## src/rtl/ebus_pkg.sv

```systemverilog
// Shared EBUS definitions: function codes, responder FSM states, bus widths.
// Buses are declared [W-1:0]; EBUS bit i maps to vector bit W-1-i, so EBUS
// bit 0 is the numeric MSB exactly as on the EDP.
package ebus_pkg;

  localparam int EBUS_DW  = 36;  // data word
  localparam int EBUS_CSW = 7;   // controller select
  localparam int EBUS_FW  = 3;   // function code
  localparam int EBUS_PIW = 8;   // PI request lines
  localparam int EBUS_LW  = 3;   // PI level field (low 3 bits of CONO word)

  typedef enum logic [EBUS_FW-1:0] {
    funcCONO   = 3'd0,
    funcCONI   = 3'd1,
    funcDATAO  = 3'd2,
    funcDATAI  = 3'd3,
    funcPISERV = 3'd4
  } tEBUSfunc;

  typedef enum logic [2:0] {
    rspIDLE,
    rspSETTLE,
    rspWXFER,
    rspRXFER,
    rspHOLD
  } tEBUSrspState;

  // CONO/CONI/DATAO/DATAI are addressed by controller select
  function automatic logic func_is_dev(input logic [EBUS_FW-1:0] f);
    return f <= 3'd3;
  endfunction

  // write functions capture bus data, the rest drive it
  function automatic logic func_is_write(input tEBUSfunc f);
    return (f == funcCONO) || (f == funcDATAO);
  endfunction

endpackage

```

## src/rtl/ebus_pi_gen.sv

```systemverilog
// PI request generator: decodes the CONO level into a one-hot request line and
// suppresses the request after it has been served until the device drops and
// re-raises dev_pi_req.
module ebus_pi_gen
  import ebus_pkg::*;
(
  input  logic                clk,
  input  logic                rst_n,
  input  logic [EBUS_LW-1:0]  level,       // 0 disables
  input  logic                dev_pi_req,
  input  logic                serve_done,  // PISERV leaving HOLD
  output logic [EBUS_PIW-1:0] ebus_pi      // EBUS line L = bit 7-L
);

  logic blocked;

  // A served request stays blocked while the device keeps it high; any clock
  // with dev_pi_req low re-arms, so only a fresh rise interrupts again.
  always_ff @(posedge clk or negedge rst_n) begin
    if (!rst_n)           blocked <= 1'b0;
    else if (!dev_pi_req) blocked <= 1'b0;
    else if (serve_done)  blocked <= 1'b1;
  end

  // One-hot level decode onto the PI lines
  always_comb begin
    ebus_pi = '0;
    if (dev_pi_req && !blocked && (level != '0))
      ebus_pi[3'd7 - level] = 1'b1;
  end

endmodule

```

## src/rtl/ebus_responder.sv

```systemverilog
// Device-side EBUS endpoint: decodes select/function on DEMAND, waits for the
// bus to settle, then captures (CONO/DATAO) or drives (CONI/DATAI/PISERV) data
// and answers with XFER until DEMAND falls.
module ebus_responder
  import ebus_pkg::*;
#(
  parameter logic [EBUS_CSW-1:0] DEV_CS    = 7'o00,
  parameter int unsigned         SETTLE    = 2,       // 1..15
  parameter logic [EBUS_DW-1:0]  PI_VECTOR = 36'o0
) (
  input  logic                clk,
  input  logic                rst_n,
  input  logic [EBUS_CSW-1:0] ebus_cs,
  input  logic [EBUS_FW-1:0]  ebus_func,
  input  logic                ebus_demand,
  input  logic [EBUS_DW-1:0]  ebus_data_in,
  output logic                ebus_xfer,
  output logic                ebus_driving,
  output logic [EBUS_DW-1:0]  ebus_data_out,
  output logic [EBUS_PIW-1:0] ebus_pi,
  input  logic [EBUS_DW-1:0]  dev_status,
  input  logic [EBUS_DW-1:0]  dev_datai,
  input  logic                dev_pi_req,
  output logic [EBUS_DW-1:0]  cono_q,
  output logic [EBUS_DW-1:0]  datao_q,
  output logic                cono_stb,
  output logic                datao_stb,
  output logic                datai_stb
);

  localparam logic [3:0] SETTLE_CNT = 4'(SETTLE);

  tEBUSrspState state;
  tEBUSfunc     func_q;
  logic [3:0]   cnt;
  logic         sel_dev, sel_pi, serve_done;
  logic [3:0]   cnt_nxt;

  // Device functions need our select code; PI serve answers on any select
  // but only while we are actually requesting.
  assign sel_dev = ebus_demand && (ebus_cs == DEV_CS) && func_is_dev(ebus_func);
  assign sel_pi  = ebus_demand && (ebus_func == funcPISERV) && dev_pi_req &&
                   (ebus_pi != '0);

  assign serve_done = (state == rspHOLD) && !ebus_demand && (func_q == funcPISERV);
  assign cnt_nxt    = cnt + 4'd1;

  // Transfer sequencer; all bus-facing outputs are registered here
  always_ff @(posedge clk or negedge rst_n) begin
    if (!rst_n) begin
      state         <= rspIDLE;
      func_q        <= funcCONO;
      cnt           <= '0;
      ebus_xfer     <= 1'b0;
      ebus_driving  <= 1'b0;
      ebus_data_out <= '0;
      cono_q        <= '0;
      datao_q       <= '0;
      cono_stb      <= 1'b0;
      datao_stb     <= 1'b0;
      datai_stb     <= 1'b0;
    end else begin
      cono_stb  <= 1'b0;
      datao_stb <= 1'b0;
      datai_stb <= 1'b0;
      case (state)
        rspIDLE: begin
          if (sel_dev || sel_pi) begin
            func_q <= tEBUSfunc'(ebus_func);
            cnt    <= '0;
            state  <= rspSETTLE;
          end
        end
        rspSETTLE: begin
          if (!ebus_demand) begin
            state <= rspIDLE;  // initiator gave up before data was valid
          end else begin
            cnt <= cnt_nxt;
            if (cnt_nxt == SETTLE_CNT)
              state <= func_is_write(func_q) ? rspWXFER : rspRXFER;
          end
        end
        rspWXFER: begin
          if (func_q == funcCONO) begin
            cono_q   <= ebus_data_in;
            cono_stb <= 1'b1;
          end else begin
            datao_q   <= ebus_data_in;
            datao_stb <= 1'b1;
          end
          ebus_xfer <= 1'b1;
          state     <= rspHOLD;
        end
        rspRXFER: begin
          // sampled once here; HOLD keeps this word even if the source moves
          case (func_q)
            funcCONI:  ebus_data_out <= dev_status;
            funcDATAI: ebus_data_out <= dev_datai;
            default:   ebus_data_out <= PI_VECTOR;
          endcase
          datai_stb    <= (func_q == funcDATAI);
          ebus_driving <= 1'b1;
          ebus_xfer    <= 1'b1;
          state        <= rspHOLD;
        end
        rspHOLD: begin
          if (!ebus_demand) begin
            ebus_xfer     <= 1'b0;
            ebus_driving  <= 1'b0;
            ebus_data_out <= '0;
            state         <= rspIDLE;
          end
        end
        default: state <= rspIDLE;
      endcase
    end
  end

  // PI level is the low 3 bits (EBUS bits 33:35) of the last CONO word
  ebus_pi_gen u_pi_gen (
    .clk        (clk),
    .rst_n      (rst_n),
    .level      (cono_q[EBUS_LW-1:0]),
    .dev_pi_req (dev_pi_req),
    .serve_done (serve_done),
    .ebus_pi    (ebus_pi)
  );

endmodule

```

## config.mk

```make
export PLATFORM = ihp-sg13g2
export DESIGN_NAME = ebus_responder
export DESIGN_NICKNAME = d
export VERILOG_FILES = /design/src/rtl/ebus_pkg.sv /design/src/rtl/ebus_pi_gen.sv /design/src/rtl/ebus_responder.sv
export SDC_FILE = /design/constraint.sdc
export NUM_CORES = 1
export LEC_CHECK = 0
export BUFFER_PORTS_ARGS = -buffer_cell sg13g2_buf_2
export CAP_MARGIN = 20
export CELL_PAD_IN_SITES_DETAIL_PLACEMENT = 1
export CELL_PAD_IN_SITES_GLOBAL_PLACEMENT = 2
export CORE_ASPECT_RATIO = 1.2
export CORE_UTILIZATION = 33
export DETAILED_ROUTE_END_ITERATION = 16
export PLACE_DENSITY = 0.91
export SYNTH_ARGS = -nofsm -noshare
export SYNTH_HDL_FRONTEND = slang
export SYNTH_SLANG_ARGS = --single-unit
```

## constraint.sdc

```tcl
create_clock -name clk -period 1.33 [get_ports clk]
set_input_delay 0.1995 -clock clk [delete_from_list [all_inputs] [get_ports clk]]
set_output_delay 0.1995 -clock clk [all_outputs]
set_load 0.02 [all_outputs]
```

# Word level (Yosys, flattened, before mapping)
# Cells that the tools add are included.
[totals] out_inout_bits=121 regBits=124 word_cells=88
[op_classes] eq_ne=15 bitwise_logic=1 magnitude_cmp=3 reduce_logical=30 add_sub_neg=2 muxes=25
[ops] cell="case mux 36 bit (2 select lines)" count=2
[ops] cell="two-way mux 36 bit" count=1
[ops] cell="equality test 3 x 2 -> 1 bit (second input constant)" count=4
[ops] cell="two-way mux 3 bit" count=4
[ops] cell="case mux 3 bit (4 select lines)" count=1
[ops] cell="logical AND 1 bit" count=10
[ops] cell="two-way mux 1 bit" count=10
[ops] cell="AND reduction 2 bit" count=5
[ops] cell="equality test 3 bit (second input constant)" count=3
[ops] cell="two-way mux 4 bit" count=2
[ops] cell="two-way mux 8 bit" count=1
[ops] cell="case mux 4 bit (2 select lines)" count=1
[ops] cell="nonzero test 8 bit" count=1
[ops] cell="zero test 7 bit" count=1
[ops] cell="equality test 3 x 1 -> 1 bit (second input constant)" count=2
[ops] cell="zero test 3 bit" count=2
[ops] cell="!= test 2 bit (second input constant)" count=3
[ops] cell="AND reduction 3 bit" count=2
[ops] cell="nonzero test 2 bit" count=3
[ops] cell="adder 4 x 1 -> 4 bit (second input constant)" count=1
[ops] cell="equality test 4 x 2 -> 1 bit (second input constant)" count=1
[ops] cell="less-than comparator 3 x 4 -> 1 bit (second input constant)" count=1
[ops] cell="case mux 1 bit (2 select lines)" count=2
[ops] cell="demux 1 bit (select 3 bit)" count=1
[ops] cell="10 further kinds" count=12

# Depth between registers and ports, before layout
# Gate-level depths: netlist (run 1).
[logic_depth] word_depth=11 depth_mapped=7 ltp_nobuf=4

# Modules after synthesis
# A second synthesis (run 1) with hierarchy kept.
[unflattened] hier_cells=418 hier_area_um2=10070.3
[modules_own_cells] mod="ebus_responder" area_each_um2=9879.8 n_inst=1 cells_per_inst=401 seq_area_each_um2=6025.6
[modules_own_cells] mod="ebus_pi_gen" area_each_um2=190.5 n_inst=1 cells_per_inst=17 seq_area_each_um2=49.0

# Least setup slack after synthesis (run 1)
# OpenSTA, ideal clock, no wires.
[synth_timing] kind="reg2reg" start="reg state[1]" end="reg cono_q[10]" n_path_buf=3 t_arrival_ns=0.959 stages_incl_launch_ff=8 path_slack_ns=0.249 synth_period_minus_slack_ns=1.081 required_ns=1.208 path_cell_list="dfrbpq_1 -> buf_16 -> nor2b_2 -> nand2_2 -> nor4_2 -> buf_8 -> buf_16 -> mux2_1"
[synth_via] elab_chain_cells=2
[synth_rtl] item="from (decl)" line_no="ebus_responder.sv:33" source="tEBUSrspState state;"
[synth_rtl] item="from (signal assigned)" line_no="ebus_responder.sv:51" source="state <= rspIDLE;"
[synth_rtl] item="from (signal assigned)" line_no="ebus_responder.sv:71" source="state <= rspSETTLE;"
[synth_rtl] item="from (signal assigned)" line_no="ebus_responder.sv:76" source="state <= rspIDLE;"
[synth_rtl] item="equality test 3 x 2 -> 1 bit" line_no="ebus_responder.sv:66" source="case (state)"
[synth_rtl] item="AND reduction 2 bit (no line)"
[synth_rtl] item="to (signal assigned)" line_no="ebus_responder.sv:85" source="cono_q <= ebus_data_in;"
[synth_rtl] item="to (decl)" line_no="ebus_responder.sv:24" source="output logic [EBUS_DW-1:0] cono_q,"
# Every way passes these cells.
# A chain may end at the register's enable or synchronous reset.

# Final worst setup path (run 1)
[layout_timing] start="reg cono_q[1]" end="out ebus_pi[1]"
[layout_via] elab_chain_cells=6
[layout_rtl] item="subtractor 3 bit" line_no="ebus_pi_gen.sv:29" source="ebus_pi[3'd7 - level] = 1'b1;"
[layout_rtl] item="less-than comparator 3 x 4 -> 1 bit (implied by the code) or >= comparator 3 x 1 -> 1 bit (tied branches)" line_no="ebus_pi_gen.sv:29"
[layout_rtl] item="logical AND 1 bit (implied by the code)" line_no="ebus_pi_gen.sv:29"
[layout_rtl] item="two-way mux 1 bit (implied by the code)" line_no="ebus_pi_gen.sv:29"
[layout_rtl] item="demux 1 bit (select 3 bit)" line_no="ebus_pi_gen.sv:29"
[layout_rtl] item="two-way mux 8 bit (*)" line_no="ebus_pi_gen.sv:28" source="if (dev_pi_req && !blocked && (level != '0))"
[layout_rtl] item="to (decl)" line_no="ebus_responder.sv:20" source="output logic [EBUS_PIW-1:0] ebus_pi,"
# Mark *: on every way between the ends. The rest lies on a longest branch, timed or not.

==> results of run 1 <==
[metrics by stage]
stage                     hold slack (ns)  total power [mW]   util
after floorplan                     0.286              5.46      -
after global placement              0.272              5.75  0.417
after detailed placement            0.279              5.77  0.417
after CTS                         0.00284              10.8  0.470
after global routing             -0.00155              11.1  0.481
final                              0.0372              10.8  0.481
[final timing paths]
path,from,to,slack [ns]
max in group asynchronous,rst_n,datao_q[22],0.75
setup reg to reg,state[1],cono_q[5],0.12
setup / recovery,cono_q[1],ebus_pi[1],0.09
min in group asynchronous,rst_n,datao_q[3],0.11
hold / removal,ebus_data_in[6],cono_q[6],0.04
hold reg to reg,ebus_data_out[35],ebus_data_out[35],0.28
[layout make-up]
cell class	instances	area [um2]
clock buffers	49	1500
clock inverters	4	21.8
fillers	1891	15200
inverters	7	41.7
multi-input cells	291	3300
flip-flops and latches	124	6070
tie cells	1	7.26
repair buffers	325	3120
[layer usage]
| metal | track usage | wire length (um) | up-vias |
|---|---|---|---|
| Metal1 | - | - | 2349 |
| Metal2 | 0.217 | 16000 | 2235 |
| Metal3 | 0.116 | 10600 | 68 |
| Metal4 | 0.00217 | 684 | 0 |
| Metal5 | 0 | 0 | - |
[placed cells by master (no fill, tap or decap)]
master	count
inv_1	9
a22oi_1	2
nor2b_1	5
nor2b_2	1
nand3_1	1
buf_1	39
buf_16	16
buf_2	256
nor4_1	4
nand2_1	44
a21o_1	2
dfrbpq_1	124
nor2_1	10
inv_2	2
mux2_2	5
nand2b_1	8
nand4_1	3
or3_1	3
or2_1	1
tielo	1
nor4_2	1
and2_1	38
a21oi_1	39
and4_1	1
mux2_1	70
dlygate4sd3_1	21
buf_4	4
nand2_2	1
and3_1	1
nor3_1	6
a21oi_2	2
o21ai_1	43
buf_8	38
[report_power, final]
| group | internal [mW] | switching (mW) | total (mW) |
|---|---|---|---|
| combinational | 0.276 | 0.286 | 0.562 |
| sequential | 5.16 | 0.0513 | 5.22 |
| clock | 3.57 | 1.43 | 5.00 |
[flip-flops by register name (all words and copies together), names as in the netlist]
name              count
cono_q               36
datao_q              36
ebus_data_out        36
cnt                   4
func_q                3
state                 3
cono_stb              1
datai_stb             1
datao_stb             1
ebus_driving          1
ebus_xfer             1
u_pi_gen.blocked      1
[what timing repair did]
item | 4_1_cts | 5_1_grt
setup endpoints to repair | 0 | 0
hold endpoints to repair | 1 | 30
hold buffers | 1 | 20
[cells by family (layout without fill, tap and decap cells)]
kind of cell | after synthesis | after routing
compound gates | 88 | 88
buf+inv | 36 | 385
flops | 124 | 124
mux | 75 | 75
other cells | 1 | 1
simple gates | 128 | 128
[synthesized netlist by cell type (6+ instances only)]
master,n
a21oi_1,39
and2_1,38
buf_1,6
buf_2,9
dfrbpq_1,124
mux2_1,70
nand2_1,44
nand2b_1,8
nor2_1,10
nor3_1,6
o21ai_1,43
==> impl_metrics.csv, run 1 <==
group,metric,value,unit
synth,synth_cells,452,
sta,setup_slack,0.0921,ns
power,vdd_ir_drop_max,7890,uV
synth,synth_area,9960,um2
power,power.leakage,996,nW
route,drt-initial-drc-count,241,
placed_design,hpwl,21.4,mm
placed_design,dpl_cell_area,12200,um2
critical_path,crit_path_top_delay_cell,"dfrbpq_1",
route,wl,27.2,mm
global_routing,grt_max_degree,17,
synth,synth-compound-area-share,0.0824,
clock_tree,cts_buffer_depth,3,
sta,max_freq,808,MHz
clock_tree,clk_pin_slew_worst_paths,0.02,ns
run_status,status,"finished, violations left",
run_status,violations,"fanout limit",
route,viasPerCell,5.81,
sta,fin_crit_sh,0.931,
synth,ys_types,32,
floorplan,die_y,225,um
critical_path,required,1.13,ns
floorplan,die_area,43600,um2
clock_tree,cts_resized,0,
clock_tree,cts_tree,"done",
synth,synth-simple-area-share,0.112,
placed_design,portBuffers,241,
synth,synth.avg_cell_area,22.0,um2
critical_path,critPathTopFamily,"simple AND/OR/NAND/NOR gates",
critical_path,slowest_delay,0.25,ns
sta,tightest_slew,0.240,ns
synth,muxShareOfSynthArea,0.138,
min_path,whs_path_depth,2,
floorplan,dieWidth,194,um
synth,ys.flop_type,"dfrbpq_1",
critical_path,path_depth,3,
synth,yosys_warnings,1,
critical_path,path_buf_inv,1,
sta,rsz0062_at_grt,"false",
layout,diodes,0,
synth,yosysSeqAreaShare,0.610,
global_routing,grt_pass1_wl,39.2,mm
sta,setup_viol,0,
critical_path,worstPathCellList,"nand2_1 -> nor3_1 -> buf_2",
synth,synth_comb_area_leader,"multiplexers",
placed_design,dp_slack,0.123,ns
power,powerDensity,766,nW/um2
clock_tree,root_buffer,"buf_8",
synth,synth_nets,574,
route,wl_per_cell,34.0,um
sta,min_period,1.24,ns
placed_design,gp_congestion,0.601,
layout,final_area,14100,um2
floorplan,core.rowCount,49,
sta,hold_viol,0,
global_routing,first_global_vias,4960,
global_routing,track_usage,0.0815,
critical_path,worstSetupPathType,"reg -> out",
sta,final.setup.tns,0,ns
synth,synth_xor_area_frac,0,
flow_run,cap_violations,0,
critical_path,crit_fanout,7,
synth,synth_top_area_frac,0.610,
sta,drv_slew,0,
layout,syn_to_final_growth,41.4,%
critical_path,worstSetupEndpointType,"primary output",
floorplan,ios,243,
clock_tree,clk_latency,0.37,ns
layout,final-instance-count-excl-fill,801,
critical_path,start_kind,"flop",
critical_path,worstPathArrival,1.04,ns
clock_tree,htree_levels,5,
sta,drv_fanout,1,
route,drc,0,
synth,synthTopCellsByArea,"dfrbpq_1 (61%), mux2_1 (13%), o21ai_1 (3.9%)",
sta,maxSlewHeadroom,0.904,
critical_path,rr_worst_depth,6,
route,ant_nets,0,
synth,synth_seq_cells,124,
sta,clock_skew,0.0130,ns
floorplan,core,29200,um2
min_path,hold_path_class,"in -> reg",
layout,drive_above_1_share,0.407,
floorplan,tapCellCount,0,
floorplan,start_util,0.340,
global_routing,antenna_found_initial,0,
global_routing,overflow,0,
placed_design,place_inst,727,
clock_tree,cts.sinks,124,
synth,synth_top_area_cell,"dfrbpq_1",
route,dr.pass1.iters,4,
layout,layout.nets,921,
clock_tree,cts_buffers,49,
clock_tree,cts_setup_buffers,0,
route,num_vias,4652,
No activity file was read; power rests on OpenSTA's default activity.
==> inputs of run 2 (changes only) <==
==> constraint.sdc (replaced) <==
create_clock -name clk -period 1.33 [get_ports clk]
set_input_delay 0.133 -clock clk [delete_from_list [all_inputs] [get_ports clk]]
set_output_delay 0.133 -clock clk [all_outputs]
set_load 0.02 [all_outputs]
==> impl_metrics.csv, run 2 (same netlist as run 1, synthesis figures left out) <==
group,metric,value,unit
power,powerDensity,732,nW/um2
clock_tree,cts_buffers,49,
route,wl_per_cell,34.0,um
global_routing,grt_max_degree,17,
layout,drive_above_1_share,0.375,
clock_tree,cts_buffer_depth,3,
route,wl,28.9,mm
sta,clock_skew,0.00636,ns
global_routing,overflow,0,
placed_design,portBuffers,241,
global_routing,first_global_vias,5323,
critical_path,crit_fanout,8,
clock_tree,cts_setup_buffers,0,
critical_path,worstSetupPathType,"reg -> reg",
sta,setup_viol,0,
placed_design,hpwl,21.6,mm
route,drt-initial-drc-count,268,
power,power.leakage,954,nW
global_routing,antenna_found_initial,0,
clock_tree,clk_pin_slew_worst_paths,0.03,ns
min_path,min_from,"dev_status[20]",
route,ant_nets,0,
layout,final_core_util,0.508,
min_path,hold_path_class,"in -> reg",
critical_path,worstPathArrival,1.50,ns
route,num_vias,4861,
global_routing,grt_pass1_wl,42.6,mm
flow_run,cap_violations,0,
critical_path,r2r_end,"cono_q[3]",
route,drc,0,
sta,drv_slew,0,
floorplan,dieWidth,194,um
layout,n_fill_cell,1883,
layout,reg.largest.list,"cono_q: 36 flops, datao_q: 36 flops, ebus_data_out: 36 flops",
layout,ff_latch_area,6070,um2
sta,tightest_slew,0.269,ns
floorplan,start_util,0.340,
floorplan,tapCellCount,0,
layout,diodes,0,
layout,layout.nets,970,
route,wirelength_metal2,17.4,mm
clock_tree,htree_levels,5,
route,viasPerCell,5.72,
sta,hold_viol,0,
clock_tree,clk_latency,0.37,ns
floorplan,ios,243,
power,power,10.9,mW
critical_path,rrSetupSlack,0.08,ns
floorplan,core.rowCount,49,
critical_path,rr_worst_depth,6,
run_status,violations,"fanout limit",
layout,multi_input_area,3300,um2
layout,syn_to_final_growth,49.1,%
critical_path,r2r-start,"state[1]",
power,vdd_ir_drop_max,20600,uV
layout,layout_commonest_cell,"buf_2",
route,dr.pass1.iters,4,
sta,max_freq,799,MHz
critical_path,required,1.58,ns
sta,rsz0062_at_grt,"false",
layout,final_cell_mix,"buf_2 (249), dfrbpq_1 (124), mux2_1 (70)",
sta,min_period,1.25,ns
sta,drv_fanout,1,
critical_path,start_kind,"flop",
min_path,holdPathEnd,"ebus_data_out[20]",
sta,final.setup.tns,0,ns
floorplan,core,29200,um2
route,wl_metal4,1.00,mm
sta,holdWs,0.0110,ns
sta,maxSlewHeadroom,0.893,
sta,fin_crit_sh,0.940,
placed_design,gp_congestion,0.592,
clock_tree,root_buffer,"buf_8",
route,routed-wl-metal3,10.5,mm
floorplan,die_area,43600,um2
global_routing,track_usage,0.0878,
layout,final-instance-count-excl-fill,850,
clock_tree,cts.sinks,124,
placed_design,place_inst,731,
critical_path,worstSetupEndpointType,"flop",
clock_tree,cts_tree,"done",
min_path,whs_path_depth,3,
run_status,status,"finished, violations left",
floorplan,die_y,225,um
## run 2: critical path, stage by stage (launching register included)
cell      delay, ns
dfrbpq_1       0.18
nor2b_2        0.14
nand2_2        0.08
nor4_2         0.12
buf_8          0.13
buf_1          0.24
mux2_2         0.24
## run 2: stage by stage
| stage | area [um2] | setup WS, ns |
|---|---|---|
| finish | 14800 | 0.0792 |
| global placement | 12200 | 0.140 |
| detailed placement | 12200 | 0.105 |
| floorplan | 9960 | 0.249 |
| CTS | 14800 | 0.113 |
| global route | 14800 | 0.00301 |
## run 2: timing repair
action                                  4_1_cts  5_1_grt
endpoints found under the hold margin       100        2
endpoints found under the setup margin        0        7
hold buffers                                 64        2
gates resized for setup                       0        1
## run 2: how the worst max path moves through the flow
stage	startpoint	to	slack, ns
3_3_place_gp	state[1]	cono_q[3]	0.14
6_report	state[1]	cono_q[3]	0.08
4_1_cts	state[1]	ebus_data_out[24]	0.11
3_5_place_dp	state[1]	cono_q[3]	0.11
5_1_grt	state[1]	ebus_data_out[31]	0.003
2_1_floorplan	state[1]	cono_q[10]	0.25
## run 2: area by class of cell
class                      count  share of cell area
clock buffer                  49               0.101
clock inverter                 4             0.00147
inverter                       7             0.00281
multi-input combinational    291               0.223
sequential                   124               0.409
tie                            1            0.000489
timing repair buffer         374               0.262
## run 2: routing by layer
layer	up-vias	GRT usage	share of wire
Metal1	2460	-	-
Metal2	2316	0.247	0.60
Metal3	85	0.113	0.36
Metal4	0	0.00365	0.035
Metal5	-	0	0
## run 2: where the power goes
part	switching, mW	internal [mW]
logic	0.303	0.342
clock network	1.43	3.57
registers	0.0544	5.16
total	1.79	9.07
==> inputs of run 3 (changes only) <==
--- a/config.mk
+++ b/config.mk
@@ -5,14 +5,15 @@
 export SDC_FILE = /design/constraint.sdc
 export NUM_CORES = 1
 export LEC_CHECK = 0
+export ABC_AREA = 1
 export BUFFER_PORTS_ARGS = -buffer_cell sg13g2_buf_2
-export CAP_MARGIN = 20
+export CAP_MARGIN = 0
 export CELL_PAD_IN_SITES_DETAIL_PLACEMENT = 1
 export CELL_PAD_IN_SITES_GLOBAL_PLACEMENT = 2
 export CORE_ASPECT_RATIO = 1.2
-export CORE_UTILIZATION = 33
+export CORE_UTILIZATION = 31
 export DETAILED_ROUTE_END_ITERATION = 16
-export PLACE_DENSITY = 0.91
+export PLACE_DENSITY = 0.9
 export SYNTH_ARGS = -nofsm -noshare
 export SYNTH_HDL_FRONTEND = slang
 export SYNTH_SLANG_ARGS = --single-unit
==> impl_metrics.csv, run 3 <==
group,metric,value,unit
critical_path,slowest_delay,0.40,ns
clock_tree,root_buffer,"buf_8",
floorplan,start_util,0.316,
sta,tightest_slew,0.246,ns
sta,maxSlewHeadroom,0.902,
synth,synth_seq_cells,124,
power,powerDensity,1080,nW/um2
global_routing,track_usage,0.0935,
critical_path,crit_fanout,8,
sta,hold_viol,0,
critical_path,worstSetupPathType,"reg -> reg",
route,drc,0,
floorplan,die_y,231,um
route,dr.pass1.iters,5,
critical_path,start_kind,"flop",
route,num_vias,5668,
layout,drive_above_1_share,0.323,
power,pwr-share-clk,0.300,
route,viasPerCell,5.65,
critical_path,worstPathArrival,1.46,ns
placed_design,hpwl,21.8,mm
floorplan,die_area,45800,um2
sta,drv_fanout,1,
clock_tree,clk_latency,0.36,ns
route,wl_per_cell,32.3,um
global_routing,grt_max_degree,17,
run_status,status,"finished, violations left",
sta,rsz0062_at_grt,"false",
floorplan,dieWidth,198,um
critical_path,worstSetupEndpointType,"flop",
sta,drv_slew,0,
sta,final.setup.tns,0,ns
sta,fin_crit_sh,0.924,
synth,synth_area,9920,um2
global_routing,grt_pass1_wl,48.5,mm
placed_design,gp_congestion,0.594,
run_status,violations,"fanout limit",
sta,clock_skew,0.00630,ns
synth,synth.avg_cell_area,17.8,um2
layout,reg.largest.list,"cono_q: 36 flops, datao_q: 36 flops, ebus_data_out: 36 flops",
route,ant_nets,0,
sta,setup_viol,0,
synth,synth_common_cells,"nand2_1 (129), dfrbpq_1 (124), o21ai_1 (81)",
power,power.leakage,1040,nW
clock_tree,cts_tree,"done",
power,internal_power,12.2,mW
critical_path,required,1.56,ns
synth,yosysSeqAreaShare,0.613,
critical_path,worstPathCellList,"inv_2 -> nor2_2 -> nand2_2 -> inv_4 -> buf_1 -> a22oi_1 -> dlygate4sd3_1 -> o21ai_1",
synth,yosys_warnings,1,
route,wl,32.4,mm
synth,ys.flop_type,"dfrbpq_1",
layout,layout_commonest_cell,"buf_2",
floorplan,ios,243,
layout,n_fill_cell,2090,
layout,layout.nets,1123,
critical_path,crit_path_top_delay_cell,"dlygate4sd3_1",
placed_design,dp_slack,0.0778,ns
placed_design,portBuffers,241,
critical_path,critPathTopFamily,"buffers and inverters",
flow_run,cap_violations,0,
synth,synth_cells,557,
floorplan,core.rowCount,51,
sta,holdWs,0.0316,ns
clock_tree,cts.sinks,124,
global_routing,antenna_found_initial,0,
clock_tree,cts_buffers,49,
power,power_frac_seq,0.455,
global_routing,first_global_vias,6162,
global_routing,overflow,0,
critical_path,path_buf_inv,4,
synth,synthTopCellsByArea,"dfrbpq_1 (61%), nand2_1 (9.4%), o21ai_1 (7.4%)",
synth,synth.most_common_cell,"nand2_1",
layout,final_cell_mix,"buf_2 (253), nand2_1 (128), dfrbpq_1 (124)",
clock_tree,htree_levels,5,
power,p_switching,4.55,mW
min_path,hold_path_class,"in -> reg",
synth,synth_top_area_cell,"dfrbpq_1",
synth,synth_nets,679,
power,netSwitchingFraction,0.271,
power,p_comb_frac,0.245,
layout,syn_to_final_growth,56.1,%
clock_tree,clk_pin_slew_worst_paths,0.03,ns
layout,diodes,0,
floorplan,tapCellCount,0,
power,vdd_ir_drop_max,9440,uV
layout,final_core_util,0.493,
route,drt-initial-drc-count,291,
floorplan,core,31400,um2
sta,max_freq,814,MHz
synth,ys_types,26,
sta,setup_slack,0.101,ns
sta,min_period,1.23,ns
synth,synth_top_area_frac,0.613,
clock_tree,cts_buffer_depth,3,
-- run 3: changes by cell type after synthesis, moves of 34 or more --
cell and change:
a22oi_1 +34, and2_1 -38, inv_1 +53, mux2_1 -70, nand2_1 +85, nand3_1 +39
o21ai_1 +38
-- run 3: final timing paths --
path / from / end / depth (start not counted) / slack (ns)
worst min-delay path: ebus_demand / state[2] / 2 / 0.03
min in group asynchronous: rst_n / cono_q[22] / 1 / 0.05
worst max register to register: func_q[0] / ebus_data_out[2] / 8 / 0.10
worst max-delay path: func_q[0] / ebus_data_out[2] / 8 / 0.10
max in group asynchronous: rst_n / ebus_data_out[32] / 5 / 0.63
worst min register to register: cono_q[3] / cono_q[3] / 2 / 0.29
-- run 3: power by group through the flow --
stage | clock network (mW) | registers [mW] | logic (mW)
CTS | 5.05 | 7.60 | 4.02
detailed placement | 0 | 7.60 | 3.82
global route | 5.24 | 7.75 | 4.49
floorplan | 0 | 8.26 | 1.35
finish | 5.02 | 7.62 | 4.11
global placement | 0 | 7.60 | 3.69
-- run 3: what timing repair did --
item,in CTS,in global routing
endpoints found under the hold margin,112,0
gates resized for setup,0,7
endpoints found under the setup margin,0,29
setup buffers,0,1
hold buffers,111,0
-- run 3: kinds of logic (layout without fill, tap and decap cells) --
group / after synthesis / in the layout / synth area share
compound gates: 125 / 125 / 0.122
buf+inv: 98 / 544 / 0.0970
simple gates: 209 / 209 / 0.168
other cells: 1 / 1 / 0.000732
flops: 124 / 124 / 0.613
-- run 3: metrics by stage --
| stage | instances | area, um2 | power, mW |
|---|---|---|---|
| 3_3_place_gp | 836 | 12100 | 11.3 |
| 5_1_grt | 1003 | 15500 | 17.5 |
| 6_report | 1003 | 15500 | 16.7 |
| 3_5_place_dp | 838 | 12100 | 11.4 |
| 4_1_cts | 1002 | 15400 | 16.7 |
| 2_1_floorplan | 557 | 9920 | 9.62 |
-- run 3: layer usage --
metal / vias up / wire length, um / GRT usage
Metal1: 2838 / - / -
Metal2: 2707 / 17700 / 0.240
Metal3: 123 / 13900 / 0.142
Metal4: 0 / 803 / 0.00190
Metal5: - / 0 / 0
-- run 3: cell type report --
type / instances / area (um2) / area share
sequential: 124 / 6070 / 0.392
timing repair buffer: 426 / 4600 / 0.298
multi-input combinational: 334 / 2880 / 0.186
clock buffer: 49 / 1500 / 0.0972
inverter: 65 / 388 / 0.0251
clock inverter: 4 / 21.8 / 0.00141
tie: 1 / 7.26 / 0.000469
